## src/rtl/pipe_pkg.sv

```systemverilog
// Shared pipeline definitions for the decode/execute boundary.
// Holds the default datapath widths, the "no memory access" codes and a
// packed control bundle with its all-zero (bubble) value. The hazard logic
// and the ID/EX register both draw on these so a bubble means the same
// thing everywhere.
package pipe_pkg;

  localparam int DATA_W   = 32;
  localparam int RAW_W    = 5;
  localparam int ALUCTR_W = 5;

  localparam logic [2:0] MEMREAD_NONE  = 3'd0;
  localparam logic [1:0] MEMWRITE_NONE = 2'd0;

  typedef struct packed {
    logic                regdst;
    logic                alusrc;
    logic [ALUCTR_W-1:0] aluctr;
    logic                memtoreg;
    logic                regwrite;
    logic [1:0]          memwrite;
    logic [2:0]          memread;
  } ctrl_t;

  localparam ctrl_t CTRL_ZERO = '{
    regdst:   1'b0,
    alusrc:   1'b0,
    aluctr:   '0,
    memtoreg: 1'b0,
    regwrite: 1'b0,
    memwrite: MEMWRITE_NONE,
    memread:  MEMREAD_NONE
  };

endpackage

```

## src/rtl/load_use_detect.sv

```systemverilog
// Load-use hazard detector (purely combinational).
// Flags a decode-stage instruction that reads a register which the load
// currently in execute has not yet produced. Loads always write rt, and a
// load into r0 never creates a dependency.
// Ports:
//   i_ex_valid, i_ex_regwrite, i_ex_memread, i_ex_rt : execute-stage entry
//   i_id_valid, i_id_use_rs, i_id_use_rt             : decode-stage qualifiers
//   i_id_rs, i_id_rt                                 : decode-stage sources
//   o_load_use                                       : hazard present
module load_use_detect
  import pipe_pkg::MEMREAD_NONE;
#(
  parameter int RAW_W = pipe_pkg::RAW_W
) (
  input  logic             i_ex_valid,
  input  logic             i_ex_regwrite,
  input  logic [2:0]       i_ex_memread,
  input  logic [RAW_W-1:0] i_ex_rt,
  input  logic             i_id_valid,
  input  logic             i_id_use_rs,
  input  logic             i_id_use_rt,
  input  logic [RAW_W-1:0] i_id_rs,
  input  logic [RAW_W-1:0] i_id_rt,
  output logic             o_load_use
);

  logic w_ex_is_load;
  logic w_src_match;

  assign w_ex_is_load = i_ex_valid & i_ex_regwrite & (i_ex_memread != MEMREAD_NONE)
                      & (i_ex_rt != '0);
  assign w_src_match  = (i_id_use_rs & (i_id_rs == i_ex_rt))
                      | (i_id_use_rt & (i_id_rt == i_ex_rt));
  assign o_load_use   = w_ex_is_load & i_id_valid & w_src_match;

endmodule

```

## src/rtl/idex_pipe_reg.sv

```systemverilog
// ID/EX pipeline register with valid bit, hold, branch flush and internal
// load-use bubble insertion.
// Ports:
//   clk, rst          : clock, synchronous active-high reset
//   flush             : squash the decode-stage instruction (wins over hold)
//   hold              : downstream stall, freeze contents
//   id_*              : decode-stage instruction, control, operands, fields
//   ex_*              : registered copies presented to execute
//   stall_o           : combinational request to hold PC and IF/ID
//   bubble_cnt        : saturating count of load-use bubbles since reset
// A bubble clears the whole entry, so downstream sees regwrite/memwrite/
// memread all zero. Entries captured with id_valid=0 still carry their
// fields; every side effect downstream must be qualified with ex_valid.
module idex_pipe_reg #(
  parameter int DATA_W   = pipe_pkg::DATA_W,
  parameter int RAW_W    = pipe_pkg::RAW_W,
  parameter int ALUCTR_W = pipe_pkg::ALUCTR_W,
  parameter int CNT_W    = 16
) (
  input  logic                clk,
  input  logic                rst,
  input  logic                flush,
  input  logic                hold,
  input  logic                id_valid,
  input  logic                id_use_rs,
  input  logic                id_use_rt,
  input  logic                id_regdst,
  input  logic                id_alusrc,
  input  logic                id_memtoreg,
  input  logic                id_regwrite,
  input  logic [ALUCTR_W-1:0] id_aluctr,
  input  logic [1:0]          id_memwrite,
  input  logic [2:0]          id_memread,
  input  logic [DATA_W-1:0]   id_rdata1,
  input  logic [DATA_W-1:0]   id_rdata2,
  input  logic [DATA_W-1:0]   id_ext32,
  input  logic [RAW_W-1:0]    id_rs,
  input  logic [RAW_W-1:0]    id_rt,
  input  logic [RAW_W-1:0]    id_rd,
  input  logic [RAW_W-1:0]    id_sa,
  output logic                ex_valid,
  output logic                ex_regdst,
  output logic                ex_alusrc,
  output logic                ex_memtoreg,
  output logic                ex_regwrite,
  output logic [ALUCTR_W-1:0] ex_aluctr,
  output logic [1:0]          ex_memwrite,
  output logic [2:0]          ex_memread,
  output logic [DATA_W-1:0]   ex_rdata1,
  output logic [DATA_W-1:0]   ex_rdata2,
  output logic [DATA_W-1:0]   ex_ext32,
  output logic [RAW_W-1:0]    ex_rs,
  output logic [RAW_W-1:0]    ex_rt,
  output logic [RAW_W-1:0]    ex_rd,
  output logic [RAW_W-1:0]    ex_sa,
  output logic                stall_o,
  output logic [CNT_W-1:0]    bubble_cnt
);

  typedef struct packed {
    logic                valid;
    logic                regdst;
    logic                alusrc;
    logic                memtoreg;
    logic                regwrite;
    logic [ALUCTR_W-1:0] aluctr;
    logic [1:0]          memwrite;
    logic [2:0]          memread;
    logic [DATA_W-1:0]   rdata1;
    logic [DATA_W-1:0]   rdata2;
    logic [DATA_W-1:0]   ext32;
    logic [RAW_W-1:0]    rs;
    logic [RAW_W-1:0]    rt;
    logic [RAW_W-1:0]    rd;
    logic [RAW_W-1:0]    sa;
  } entry_t;

  entry_t            r_ex_p1;
  logic [CNT_W-1:0]  r_bubble_cnt_p1;
  entry_t            w_id_p0;
  entry_t            w_bubble;
  logic              w_load_use;

  // Counter sticks at all-ones instead of wrapping.
  function automatic logic [CNT_W-1:0] sat_inc(input logic [CNT_W-1:0] v);
    return (&v) ? v : v + CNT_W'(1);
  endfunction

  assign w_id_p0 = '{
    valid:    id_valid,
    regdst:   id_regdst,
    alusrc:   id_alusrc,
    memtoreg: id_memtoreg,
    regwrite: id_regwrite,
    aluctr:   id_aluctr,
    memwrite: id_memwrite,
    memread:  id_memread,
    rdata1:   id_rdata1,
    rdata2:   id_rdata2,
    ext32:    id_ext32,
    rs:       id_rs,
    rt:       id_rt,
    rd:       id_rd,
    sa:       id_sa
  };

  // Bubble: invalid, every control bit at its no-op value, data zeroed.
  always_comb begin
    w_bubble          = '0;
    w_bubble.regdst   = pipe_pkg::CTRL_ZERO.regdst;
    w_bubble.alusrc   = pipe_pkg::CTRL_ZERO.alusrc;
    w_bubble.aluctr   = ALUCTR_W'(pipe_pkg::CTRL_ZERO.aluctr);
    w_bubble.memtoreg = pipe_pkg::CTRL_ZERO.memtoreg;
    w_bubble.regwrite = pipe_pkg::CTRL_ZERO.regwrite;
    w_bubble.memwrite = pipe_pkg::CTRL_ZERO.memwrite;
    w_bubble.memread  = pipe_pkg::CTRL_ZERO.memread;
  end

  load_use_detect #(
    .RAW_W(RAW_W)
  ) u_load_use_detect (
    .i_ex_valid    (r_ex_p1.valid),
    .i_ex_regwrite (r_ex_p1.regwrite),
    .i_ex_memread  (r_ex_p1.memread),
    .i_ex_rt       (r_ex_p1.rt),
    .i_id_valid    (id_valid),
    .i_id_use_rs   (id_use_rs),
    .i_id_use_rt   (id_use_rt),
    .i_id_rs       (id_rs),
    .i_id_rt       (id_rt),
    .o_load_use    (w_load_use)
  );

  // A flushed decode instruction is being discarded, so it cannot need a stall.
  assign stall_o = hold | (w_load_use & ~flush);

  // ---- stage p0 (decode inputs) -> p1 (execute entry) ----
  always_ff @(posedge clk) begin
    if (rst) begin
      r_ex_p1         <= '0;
      r_bubble_cnt_p1 <= '0;
    end else if (flush) begin
      r_ex_p1 <= w_bubble;
    end else if (!hold) begin
      if (w_load_use) begin
        r_ex_p1         <= w_bubble;
        r_bubble_cnt_p1 <= sat_inc(r_bubble_cnt_p1);
      end else begin
        r_ex_p1 <= w_id_p0;
      end
    end
  end

  assign ex_valid    = r_ex_p1.valid;
  assign ex_regdst   = r_ex_p1.regdst;
  assign ex_alusrc   = r_ex_p1.alusrc;
  assign ex_memtoreg = r_ex_p1.memtoreg;
  assign ex_regwrite = r_ex_p1.regwrite;
  assign ex_aluctr   = r_ex_p1.aluctr;
  assign ex_memwrite = r_ex_p1.memwrite;
  assign ex_memread  = r_ex_p1.memread;
  assign ex_rdata1   = r_ex_p1.rdata1;
  assign ex_rdata2   = r_ex_p1.rdata2;
  assign ex_ext32    = r_ex_p1.ext32;
  assign ex_rs       = r_ex_p1.rs;
  assign ex_rt       = r_ex_p1.rt;
  assign ex_rd       = r_ex_p1.rd;
  assign ex_sa       = r_ex_p1.sa;
  assign bubble_cnt  = r_bubble_cnt_p1;

endmodule

```

## config.mk

```make
export PLATFORM = asap7
export DESIGN_NAME = idex_pipe_reg
export DESIGN_NICKNAME = d
export VERILOG_FILES = /design/src/rtl/pipe_pkg.sv /design/src/rtl/load_use_detect.sv /design/src/rtl/idex_pipe_reg.sv
export SDC_FILE = /design/constraint.sdc
export NUM_CORES = 1
export LEC_CHECK = 0
export ABC_AREA = 1
export BUFFER_PORTS_ARGS = -buffer_cell BUFx2_ASAP7_75t_R
export CORE_MARGIN = 1
export CORE_UTILIZATION = 45
export CORNER = BC
export CTS_CLUSTER_SIZE = 30
export DETAILED_ROUTE_END_ITERATION = 7
export GPL_TIMING_DRIVEN = 0
export PLACE_DENSITY = 0.73
export REMOVE_ABC_BUFFERS = 1
export SYNTH_ARGS = -nofsm -noshare
export SYNTH_HDL_FRONTEND = slang
export SYNTH_SLANG_ARGS = --single-unit
```

## constraint.sdc

```tcl
# times in ps, capacitances in fF
create_clock -name clk -period 245 [get_ports clk]
set_input_delay 0 -clock clk [delete_from_list [all_inputs] [get_ports clk]]
set_output_delay 0 -clock clk [all_outputs]
set_load 1 [all_outputs]
```

==> metrics, run 1 <==
first-pass GRT wire length=4.50 mm; TritonCTS clock tree=done; Synth area leader=DFFHQNx1; WL per Instance=2.01 um; Unique masters post-synth=18; drt first pass iters=4; synthesized area=108 um2; status=finished with violations; RePlAce Congestion=between 0.5 and 0.6; Max FO, Critical Path=17; final-report max-slew violation count=0; clock-pin transition on the worst setup and hold timing paths=14 ps; Post-Synthesis Cells=approximately 880; Hold WS=-21.9 ps; maximum root-to-sink buffer count=2; Root Buffer Master=BUFx4; pwr dens=14,400 mW/mm2; final wirelength=3.74 mm; Synthesis Warnings=1; Clock Skews=around 4.1 ps; most frequent cell after synthesis=INVx1; top post-synthesis cells by count=INVx1, NAND2x1, AOI21x1; RSZ-0062 raised after global routing=yes; critical-path cell list=XOR2x2 -> NAND2x1 -> NOR3x1 -> OAI21x1 -> BUFx6f -> BUFx12f -> BUFx6f -> BUFx12f -> NAND2x1 -> AOI21x1; IO Port Bufs=about 280; Yosys top cell area share=about two fifths; vias per cell=6.19; ANT nets after route=0; f_max=4.06 GHz; Least-Margin Pin Slew=between 150 and 200 ps; nets=1,866; fin crit period=between 200 and 250 ps; Sw Pwr=0.701 mW; Crit path buffers/inverters=4; VDD IR max=~0.007 V; Comb pwr share=20.0%; Place WS=-44.0 ps; Fin Setup TNS=-3.34 ps; Reg power frac=36.7%; DP Wirelength=between 1.5 and 2 mm; Critical Path Source Type=flip-flop; Worst Hold Class=in2reg; Worst Slack Setup Final=-1.44 ps; Clock Power Share=between 40% and 50%; slowest stage delay, CP=about 50 ps; Die Wd=approximately 17 um; Worst EP arrival=296 ps; failing checks=negative hold slack, negative setup slack; Yosys reg bits=147; die area=306 um2; Final Hold Viols=15; Critical Path RT=295 ps; WS Path Type=reg2reg; share of layout cells above drive strength 1=around 55%; Pleak=115 nW; Final setup viols=5; Core ar.=between 200 and 250 um2; gr usage total=11.4%; IO Pins=285; top post-synthesis cells by area=DFFHQNx1, AOI21x1, NAND2x1; post-route cell area=183 um2; total CTS buffers=17; syn avg cell area=0.122 um2; htree depth=4; row cnt=57; Max-Slew Margin vs Limit=49.9%; GRT overflow=0; area grow syn2layout=69.3%; insertion delay to the later sink of the worst-skew pair=between 60 and 70 ps; post-detailed-route DRC marker count=0; Internal Power=1.94 mW; Starting Density=45.4%; CP top delay family=buffers and inverters; switching part of the total=26.6%; number of DRC markers in iteration 0=147; CP max stage cell=DFFHQNx2; largest net degree at the start of global routing=72; Post-DP Area=around 130 um2; Die H=17.5 um; Worst Setup End Kind=flip-flop; post-synthesis sequential area ratio=roughly two fifths; Top FF cell, synth=DFFHQNx1; async set-or-reset flop fraction in the synthesized netlist=0%; number of diodes=0; Final Cycle Share=101%; clock sinks=147; max-cap violation count=0; Via Count=11,488; number of global-route vias before repair=9,411
## timing repair
item                                   4_1_cts  5_1_grt
setup endpoints to repair                   98       95
resized for setup                            1        9
pin swaps                                    1        4
hold buffers                               255      310
endpoints found under the hold margin      147      132
setup buffers                                2       24
## power by group through the flow
stage	combinational, mW	sequential, mW	clock [mW]
6_report	0.528	0.969	1.14
5_1_grt	0.544	0.969	1.17
4_1_cts	0.398	0.966	1.14
3_5_place_dp	0.314	0.994	0
3_3_place_gp	0.338	0.995	0
2_1_floorplan	0.197	0.992	0
## state kept, by name, indices dropped and copies added (netlist names)
name	cells
ex_ext32	32
ex_regwrite	1
ex_rd	5
ex_memwrite	2
ex_rdata1	32
ex_valid	1
ex_rt	5
ex_regdst	1
ex_rdata2	32
bubble_cnt	16
ex_alusrc	1
ex_sa	5
ex_memread	3
ex_memtoreg	1
ex_aluctr	5
ex_rs	5
## routing by layer
metal  vias to the layer above  wire length [um]  part of all wire (%)  GRT usage (%)
M1                        4466                 -                     -              -
M2                        5914              1120                    30           21.3
M3                         895              1960                    52           23.2
M4                         213               483                    13           7.38
M5                           0               177                   4.7           3.77
M6                           0                 0                     0              0
M7                           -                 0                     0              0
## area by class of cell
type,instances,area (um2)
timing repair buffer,890,68.6
fill,930,55.0
multi-input combinational,518,53.7
sequential,147,42.9
inverter,155,6.85
clock buffer,23,5.63
tap,114,3.32
clock inverter,9,1.68
## kinds of logic (layout without fill, tap and decap cells)
| logic type | after synthesis | count (layout) | synth area share [%] |
|---|---|---|---|
| AO/OA/AOI/OAI | 302 | 302 | 29.1 |
| buffers and inverters | 218 | 1077 | 10.7 |
| AND/OR/NAND/NOR | 197 | 197 | 17.7 |
| flip-flops | 147 | 147 | 39.7 |
| XOR/XNOR | 19 | 19 | 2.82 |
## worst reg2reg max path, stage delays in order (launching register included)
cell      delay, ps
DFFHQNx2         51
XOR2x2           26
NAND2x1          14
NOR3x1           13
OAI21x1          20
BUFx6f           18
BUFx12f          16
BUFx6f           29
BUFx12f          19
NAND2x1          19
AOI21x1          10
## path summary, 6_finish.rpt
| path | startpoint | depth (start not counted) | slack [ps] | to |
|---|---|---|---|---|
| hold reg to reg | bubble_cnt[15] | 1 | 42 | bubble_cnt[15] |
| hold / removal | id_rdata1[17] | 5 | -22 | ex_rdata1[17] |
| setup reg to reg | ex_rt[1] | 10 | -1 | ex_ext32[16] |
| setup / recovery | ex_rt[1] | 10 | -1 | ex_ext32[16] |
## layout by cell type (no fill, tap or decap), types with 6 or more instances in the layout
master / count
BUFx3: 23
NAND3x1: 20
BUFx16f: 6
XOR2x2: 19
DFFHQNx1: 142
AO21x1: 133
OAI21x1: 19
NOR2x1: 11
INVx1: 151
NAND2x1: 148
BUFx10: 16
AOI21x1: 150
BUFx2: 849
BUFx12f: 7
## stage by stage
| step | utilization (%) | power (mW) | instances |
|---|---|---|---|
| after floorplan | - | 1.19 | 820 |
| after global placement | 53.5 | 1.33 | 1218 |
| after detailed placement | 55.3 | 1.31 | 1233 |
| after CTS | 66.2 | 2.51 | 1522 |
| after global routing | 76.8 | 2.68 | 1856 |
| final | 76.8 | 2.64 | 1856 |
Note: power is estimated with default switching activity, not from simulation.
==> run 2, diff against run 1 <==
- PLACE_DENSITY: 0.73 -> 0.74
- SYNTH_HIERARCHICAL: unset -> 1
- SYNTH_MINIMUM_KEEP_SIZE: unset -> 0
==> run 2 against run 1 <==
- the run ends with negative hold slack, max-slew violations, negative setup slack unresolved
- clock power is 20% lower
- via count down 8.4%
- non-clock buffer count is 94 lower
- global-route usage shrank 0.13 points
- sequential power shrank 2.6%
- register-to-register slack lost 6 ps
- routed wire length fell by 3.4%
- synthesized cell count fell by 16%
- largest cell class unchanged
==> metrics, run 2 <==
gr usage total=11.2% (was 11.4%); htree depth=4 (unchanged); final-report max-slew violation count=61 (was 0); Post-Synthesis Cells=746 (was 883); CP dominant cell by count=BUFx2; WL M2=1.07 mm (was 1.12 mm); post-detailed-route DRC marker count=0 (unchanged); first-pass GRT wire length=3.99 mm (was 4.50 mm); Synthesis Warnings=33 (was 1); die area=277 um2 (was 306 um2); Critical Path Source Type=flip-flop (unchanged); Worst Slack Setup Final=-7.16 ps (was -1.44 ps); post-synthesis sequential area ratio=44.4% (was 39.7%); synthesized area=96.6 um2 (was 108 um2); IO Port Bufs=284 (unchanged); number of global-route vias before repair=8,072 (was 9,411); status=finished with violations (unchanged); Synth area leader=DFFHQNx1 (unchanged); clock-pin transition on the worst setup and hold timing paths=13 ps (was 14 ps); top post-synthesis cells by area=DFFHQNx1, AO22x1, AND2x2 (was DFFHQNx1, AOI21x1, NAND2x1); Final setup viols=23 (was 5); M4 WL post-DR=500 um (was 483 um); largest net degree at the start of global routing=136 (was 72); clock sinks=147 (unchanged); f_max=3.97 GHz (was 4.06 GHz); Worst Setup End Kind=flip-flop (unchanged); M3 WL=1.79 mm (was 1.96 mm); Max FO, Critical Path=46 (was 17); share of layout cells above drive strength 1=64.3% (was 55.1%); area grow syn2layout=67.7% (was 69.3%); number of diodes=0 (unchanged); nets=1,652 (was 1,866); Top FF cell, synth=DFFHQNx1 (unchanged); Die H=16.7 um (was 17.5 um); Via Count=10,522 (was 11,488); Die Wd=16.7 um (was 17.5 um); number of DRC markers in iteration 0=292 (was 147); failing checks=negative hold slack, max-slew violations, negative setup slack (was negative hold slack, negative setup slack); Yosys reg bits=147 (unchanged); most frequent cell after synthesis=INVx1 (unchanged); top post-synthesis cells by count=INVx1, DFFHQNx1, AND2x2 (was INVx1, NAND2x1, AOI21x1); critical-path cell list=INVx2 -> XOR2x1 -> NOR2x1 -> NAND3x1 -> AOI21x1 -> NOR2x2 -> BUFx16f -> AO22x1 -> BUFx2 -> AND2x2 -> BUFx2 (was XOR2x2 -> NAND2x1 -> NOR3x1 -> OAI21x1 -> BUFx6f -> BUFx12f -> BUFx6f -> BUFx12f -> NAND2x1 -> AOI21x1); fin crit period=252 ps (was 246 ps); Worst Hold Class=in2reg (unchanged); TritonCTS clock tree=done (unchanged); Hold WS=-10.6 ps (was -21.9 ps); Yosys top cell area share=44.4% (was 39.7%); WL per Instance=2.21 um (was 2.01 um); Max-Slew Margin vs Limit=-5.21% (was 49.9%); max-cap violation count=0 (unchanged); Fillers=701 (was 930); CP max stage cell=DFFHQNx1 (was DFFHQNx2); total CTS buffers=17 (unchanged); Final Cycle Share=103% (was 101%); VDD IR max=0.00768 V (was 0.00704 V); final wirelength=3.61 mm (was 3.74 mm); Unique masters post-synth=23 (was 18); RePlAce Congestion=0.576 (was 0.565); syn avg cell area=0.130 um2 (was 0.122 um2); DP Wirelength=1.68 mm (was 1.80 mm); commonest non-fill, non-tap cell in the layout=BUFx2 (unchanged); most frequent cells in the layout=BUFx2, INVx1, DFFHQNx1, AND2x2, AO22x1 (was BUFx2, INVx1, AOI21x1, NAND2x1, DFFHQNx1); Pleak=97.0 nW (was 115 nW); async set-or-reset flop fraction in the synthesized netlist=0% (unchanged); slowest stage delay, CP=40 ps (was 51 ps); CP top delay family=buffers and inverters (unchanged); pwr dens=14,100 mW/mm2 (was 14,400 mW/mm2); ANT nets after route=0 (unchanged); insertion delay to the later sink of the worst-skew pair=63 ps (was 62 ps); Clock Skews=4.61 ps (was 4.11 ps); drt first pass iters=5 (was 4); Root Buffer Master=BUFx4 (unchanged); GRT overflow=0 (unchanged); Critical Path RT=304 ps (was 295 ps); Worst EP arrival=311 ps (was 296 ps); vias per cell=6.44 (was 6.19); maximum root-to-sink buffer count=2 (unchanged); row cnt=53 (was 57); Crit path buffers/inverters=4 (unchanged); WS Path Type=reg2reg (unchanged); Final Hold Viols=10 (was 15); Core ar.=209 um2 (was 238 um2); Least-Margin Pin Slew=337 ps (was 160 ps); Fin Setup TNS=-95.2 ps (was -3.34 ps); IO Pins=285 (unchanged); Starting Density=46.3% (was 45.4%)
-- run 2: changes by cell type in the layout (fill, tap and decap cells not counted), moves of 61 or more --
cell,change
AND2x2,+131
AO22x1,+131
AO21x1,-130
AOI21x1,-130
NAND2x1,-124
BUFx2,-61
-- run 2: kinds of logic (layout without fill, tap and decap cells) --
kind of cell	count (synthesis)	in the layout	synth area share (%)
flip-flops	147	147	44.4
AO/OA/AOI/OAI	164	164	21.7
AND/OR/NAND/NOR	216	217	20.7
XOR/XNOR	13	13	2.31
buffers and inverters	206	987	10.9
-- run 2: report_power, final --
group / switching [mW] / total (mW) / internal (mW) / leakage (nW)
combinational: 0.165 / 0.428 / 0.262 / 68.2
sequential: 0.00972 / 0.944 / 0.934 / 24.1
clock: 0.460 / 0.909 / 0.449 / 4.70
total: 0.635 / 2.28 / 1.65 / 97.0
-- run 2: metal layers --
layer | vias to the layer above | part of all wire [%] | GRT usage (%)
M5 | 0 | 6.9 | 5.47
M7 | - | 0 | 0
M2 | 5408 | 30 | 21.7
M1 | 3877 | - | -
M4 | 259 | 14 | 7.68
M6 | 0 | 0 | 0
M3 | 978 | 49 | 20.9
-- run 2: worst paths after layout --
path,depth (start not counted),startpoint,end,slack [ps]
min,5,id_memread[0],ex_memread[0],-11
max reg2reg,11,ex_rt[2],ex_rdata2[15],-7
min reg2reg,1,bubble_cnt[15],bubble_cnt[15],44
max,11,ex_rt[2],ex_rdata2[15],-7
-- run 2: through the flow --
step	util, %	cell area, um2	power (mW)	cells	setup WS (ps)
global route	77.6	162	2.32	1634	-6.96
detailed placement	56.7	118	1.20	1093	-83.2
floorplan	-	93.1	1.10	699	-91.7
CTS	68.0	142	2.16	1360	4.54
finish	77.6	162	2.28	1634	-7.16
global placement	56.0	117	1.21	1089	-281
-- run 2: repair_timing --
action / in CTS / in global routing
endpoints found under the hold margin: 147 / 116
cloned: 1 / 0
pin swaps: 1 / 0
hold buffers: 230 / 274
resized for setup: 1 / 6
endpoints found under the setup margin: 111 / 89
setup buffers: 4 / 0
-- run 2: area by class of cell --
cell class | instances | area [um2] | area share, %
inverter | 159 | 7.10 | 4.38
clock inverter | 14 | 2.86 | 1.76
timing repair buffer | 796 | 59.2 | 36.5
tap | 106 | 3.09 | 1.91
multi-input combinational | 394 | 43.4 | 26.8
clock buffer | 18 | 3.48 | 2.15
sequential | 147 | 42.9 | 26.5
-- run 2: worst register-to-register path, delay by kind of cell (launching register included) --
kind,cells,stage delay [ps]
AO/OA/AOI/OAI,2,65
AND/OR/NAND/NOR,4,49
flip-flops,1,40
buffers and inverters,4,72
XOR/XNOR,1,22
==> run 3, diff against run 2 <==
- PLACE_DENSITY: 0.74 -> unset
- PLACE_DENSITY_LB_ADDON: unset -> 0.12
==> run 3 against run 2 <==
- the flow finishes with violations (negative hold slack)
- combinational power about the same
- clock power down 2%
- core utilization up 0.26 points
- first-iteration DRC count down 46%
- design area up 0.33%
- critical path depth down 3
- sequential share of layout area down 0.088 points
- non-clock buffer count down 2
- maximum frequency up 6.2%
- flip-flop and latch count unchanged
- highest routed layer unchanged
==> metrics, run 3 (same netlist as run 2, synthesis figures left out) <==
clock-pin transition on the worst setup and hold timing paths=13 ps (about the same); RePlAce Congestion=0.559 (was 0.576); Die H=16.7 um (unchanged); CP max stage cell=NOR2x1 (was DFFHQNx1); Fillers=896 (was 701); drt first pass iters=4 (was 5); vias per cell=5.96 (was 6.44); htree depth=4 (unchanged); Util after Layout=77.9% (was 77.6%); most frequent cells in the layout=BUFx2, INVx1, DFFHQNx1, AND2x2, AO22x1 (unchanged); Final Hold Viols=13 (was 10); WL per Instance=1.85 um (was 2.21 um); TritonCTS clock tree=done (unchanged); CP dominant cell by count=NOR2x1 (was BUFx2); Pleak=96.4 nW (was 97.0 nW); nets=1,651 (was 1,652); Max FO, Critical Path=21 (was 46); ANT nets after route=0 (unchanged); DP Wirelength=1.57 mm (was 1.68 mm); Via Count=9,727 (was 10,522); Root Buffer Master=BUFx4 (unchanged); largest net degree at the start of global routing=136 (unchanged); gr usage total=10.6% (was 11.2%); commonest non-fill, non-tap cell in the layout=BUFx2 (unchanged); Hold WS=-11.8 ps (was -10.6 ps); number of global-route vias before repair=7,989 (was 8,072); Worst Hold Class=in2reg (unchanged); fin crit period=237 ps (was 252 ps); maximum root-to-sink buffer count=2 (unchanged); Tot Pwr=2.26 mW (was 2.28 mW); Worst Slack Setup Final=7.65 ps (was -7.16 ps); Die Wd=16.7 um (unchanged); clock sinks=147 (unchanged); IO Port Bufs=284 (unchanged); Place WS=-86.6 ps (was -83.2 ps); status=finished with violations (unchanged); Worst EP arrival=295 ps (was 311 ps); Least-Margin Pin Slew=111 ps (was 337 ps); RSZ-0062 raised after global routing=yes; max-cap violation count=0 (unchanged); critical-path cell list=INVx2 -> XOR2x1 -> NOR2x1 -> NAND3x1 -> AOI21x1 -> NOR2x1 -> AO22x1 -> AND2x2 (was INVx2 -> XOR2x1 -> NOR2x1 -> NAND3x1 -> AOI21x1 -> NOR2x2 -> BUFx16f -> AO22x1 -> BUFx2 -> AND2x2 -> BUFx2); failing checks=negative hold slack (was negative hold slack, max-slew violations, negative setup slack); placed instance count=1,093 (unchanged); row cnt=53 (unchanged); area grow syn2layout=68.2% (was 67.7%); final-report max-slew violation count=0 (was 61); first-pass GRT wire length=3.82 mm (was 3.99 mm); Critical Path RT=303 ps (was 304 ps); Max-Slew Margin vs Limit=65.5% (was -5.21%); Starting Density=46.3% (unchanged); WS Path Type=reg2reg (unchanged); slowest stage delay, CP=55 ps (was 40 ps); f_max=4.21 GHz (was 3.97 GHz); number of diodes=0 (unchanged); Core ar.=209 um2 (unchanged); die area=277 um2 (unchanged); insertion delay to the later sink of the worst-skew pair=63 ps (about the same); Fin Setup TNS=0 ps (was -95.2 ps); Final setup viols=0 (was 23); IO Pins=285 (unchanged); final wirelength=3.02 mm (was 3.61 mm); total CTS buffers=17 (unchanged); share of layout cells above drive strength 1=64.2% (was 64.3%); pwr dens=13,900 mW/mm2 (was 14,100 mW/mm2); GRT overflow=0 (unchanged); post-detailed-route DRC marker count=0 (unchanged); Critical Path Source Type=flip-flop (unchanged); Worst Setup End Kind=flip-flop (unchanged); Post-Layout Cell Count=1,633 (was 1,634); VDD IR max=0.00598 V (was 0.00768 V); number of DRC markers in iteration 0=157 (was 292); Final Cycle Share=96.9% (was 103%); Clock Skews=4.55 ps (was 4.61 ps)
run 3: cell count changes in the layout (fill, tap and decap cells not counted):
cell	change
NOR2x1	+1
INVx6	+1
BUFx3	+1
BUFx16f	+2
BUFx2	-3
BUFx6f	-1
INVx5	-3
INVx3	+1
BUFx4f	-1
CKINVDCx5p33	+1
run 3: worst max-delay path: cells and delay by family (launching register included):
kind / cells / cell delay, ps
simple gates: 4 / 91
compound gates: 2 / 61
flops: 1 / 40
xor+xnor: 1 / 21
buf+inv: 1 / 14
run 3: timing repair:
action                     in CTS  in global routing
resized for setup               5                  2
setup buffers                   1                  3
gates cloned                    1                  1
hold endpoints to repair      147                146
hold buffers                  227                273
pin swaps                       1                  2
setup endpoints to repair      99                 73
run 3: worst paths after layout:
| kind | startpoint | endpoint | slack [ps] | cells past startpoint |
|---|---|---|---|---|
| worst max-delay path | ex_rt[3] | ex_rdata1[18] | 8 | 8 |
| worst min-delay path | id_ext32[19] | ex_ext32[19] | -12 | 5 |
| worst max register to register | ex_rt[3] | ex_rdata1[18] | 8 | 8 |
| worst min register to register | bubble_cnt[15] | bubble_cnt[15] | 42 | 1 |
run 3: final cells by class:
class                      instances  area, um2  area share, %
clock inverter                    14       3.06           1.88
clock buffer                      18       3.44           2.12
inverter                         159       7.10           4.37
multi-input combinational        395       43.5           26.8
sequential                       147       42.9           26.4
tap                              106       3.09           1.90
timing repair buffer             794       59.5           36.6
run 3: per-layer routing:
layer  track usage, %  vias to the layer above  routed length, um
M7                  0                        -                  0
M6                  0                        0                  0
M5               5.34                        0                174
M4               6.03                      202                311
M3               20.4                      649               1560
M2               20.8                     5000                974
M1                  -                     3876                  -
run 3: stage by stage:
step	hold slack, ps	area (um2)
after global placement	27.2	117
final	-11.8	163
after global routing	-13.9	163
after floorplan	-5.27	93.1
after detailed placement	27.5	118
after CTS	-39.0	142
run 3: report_power, final:
| part | total [mW] | internal, mW | leakage [nW] | switching (mW) |
|---|---|---|---|---|
| clock | 0.894 | 0.445 | 4.65 | 0.450 |
| sequential | 0.943 | 0.934 | 24.1 | 0.00843 |
| combinational | 0.425 | 0.268 | 67.7 | 0.157 |
| total | 2.26 | 1.65 | 96.4 | 0.615 |
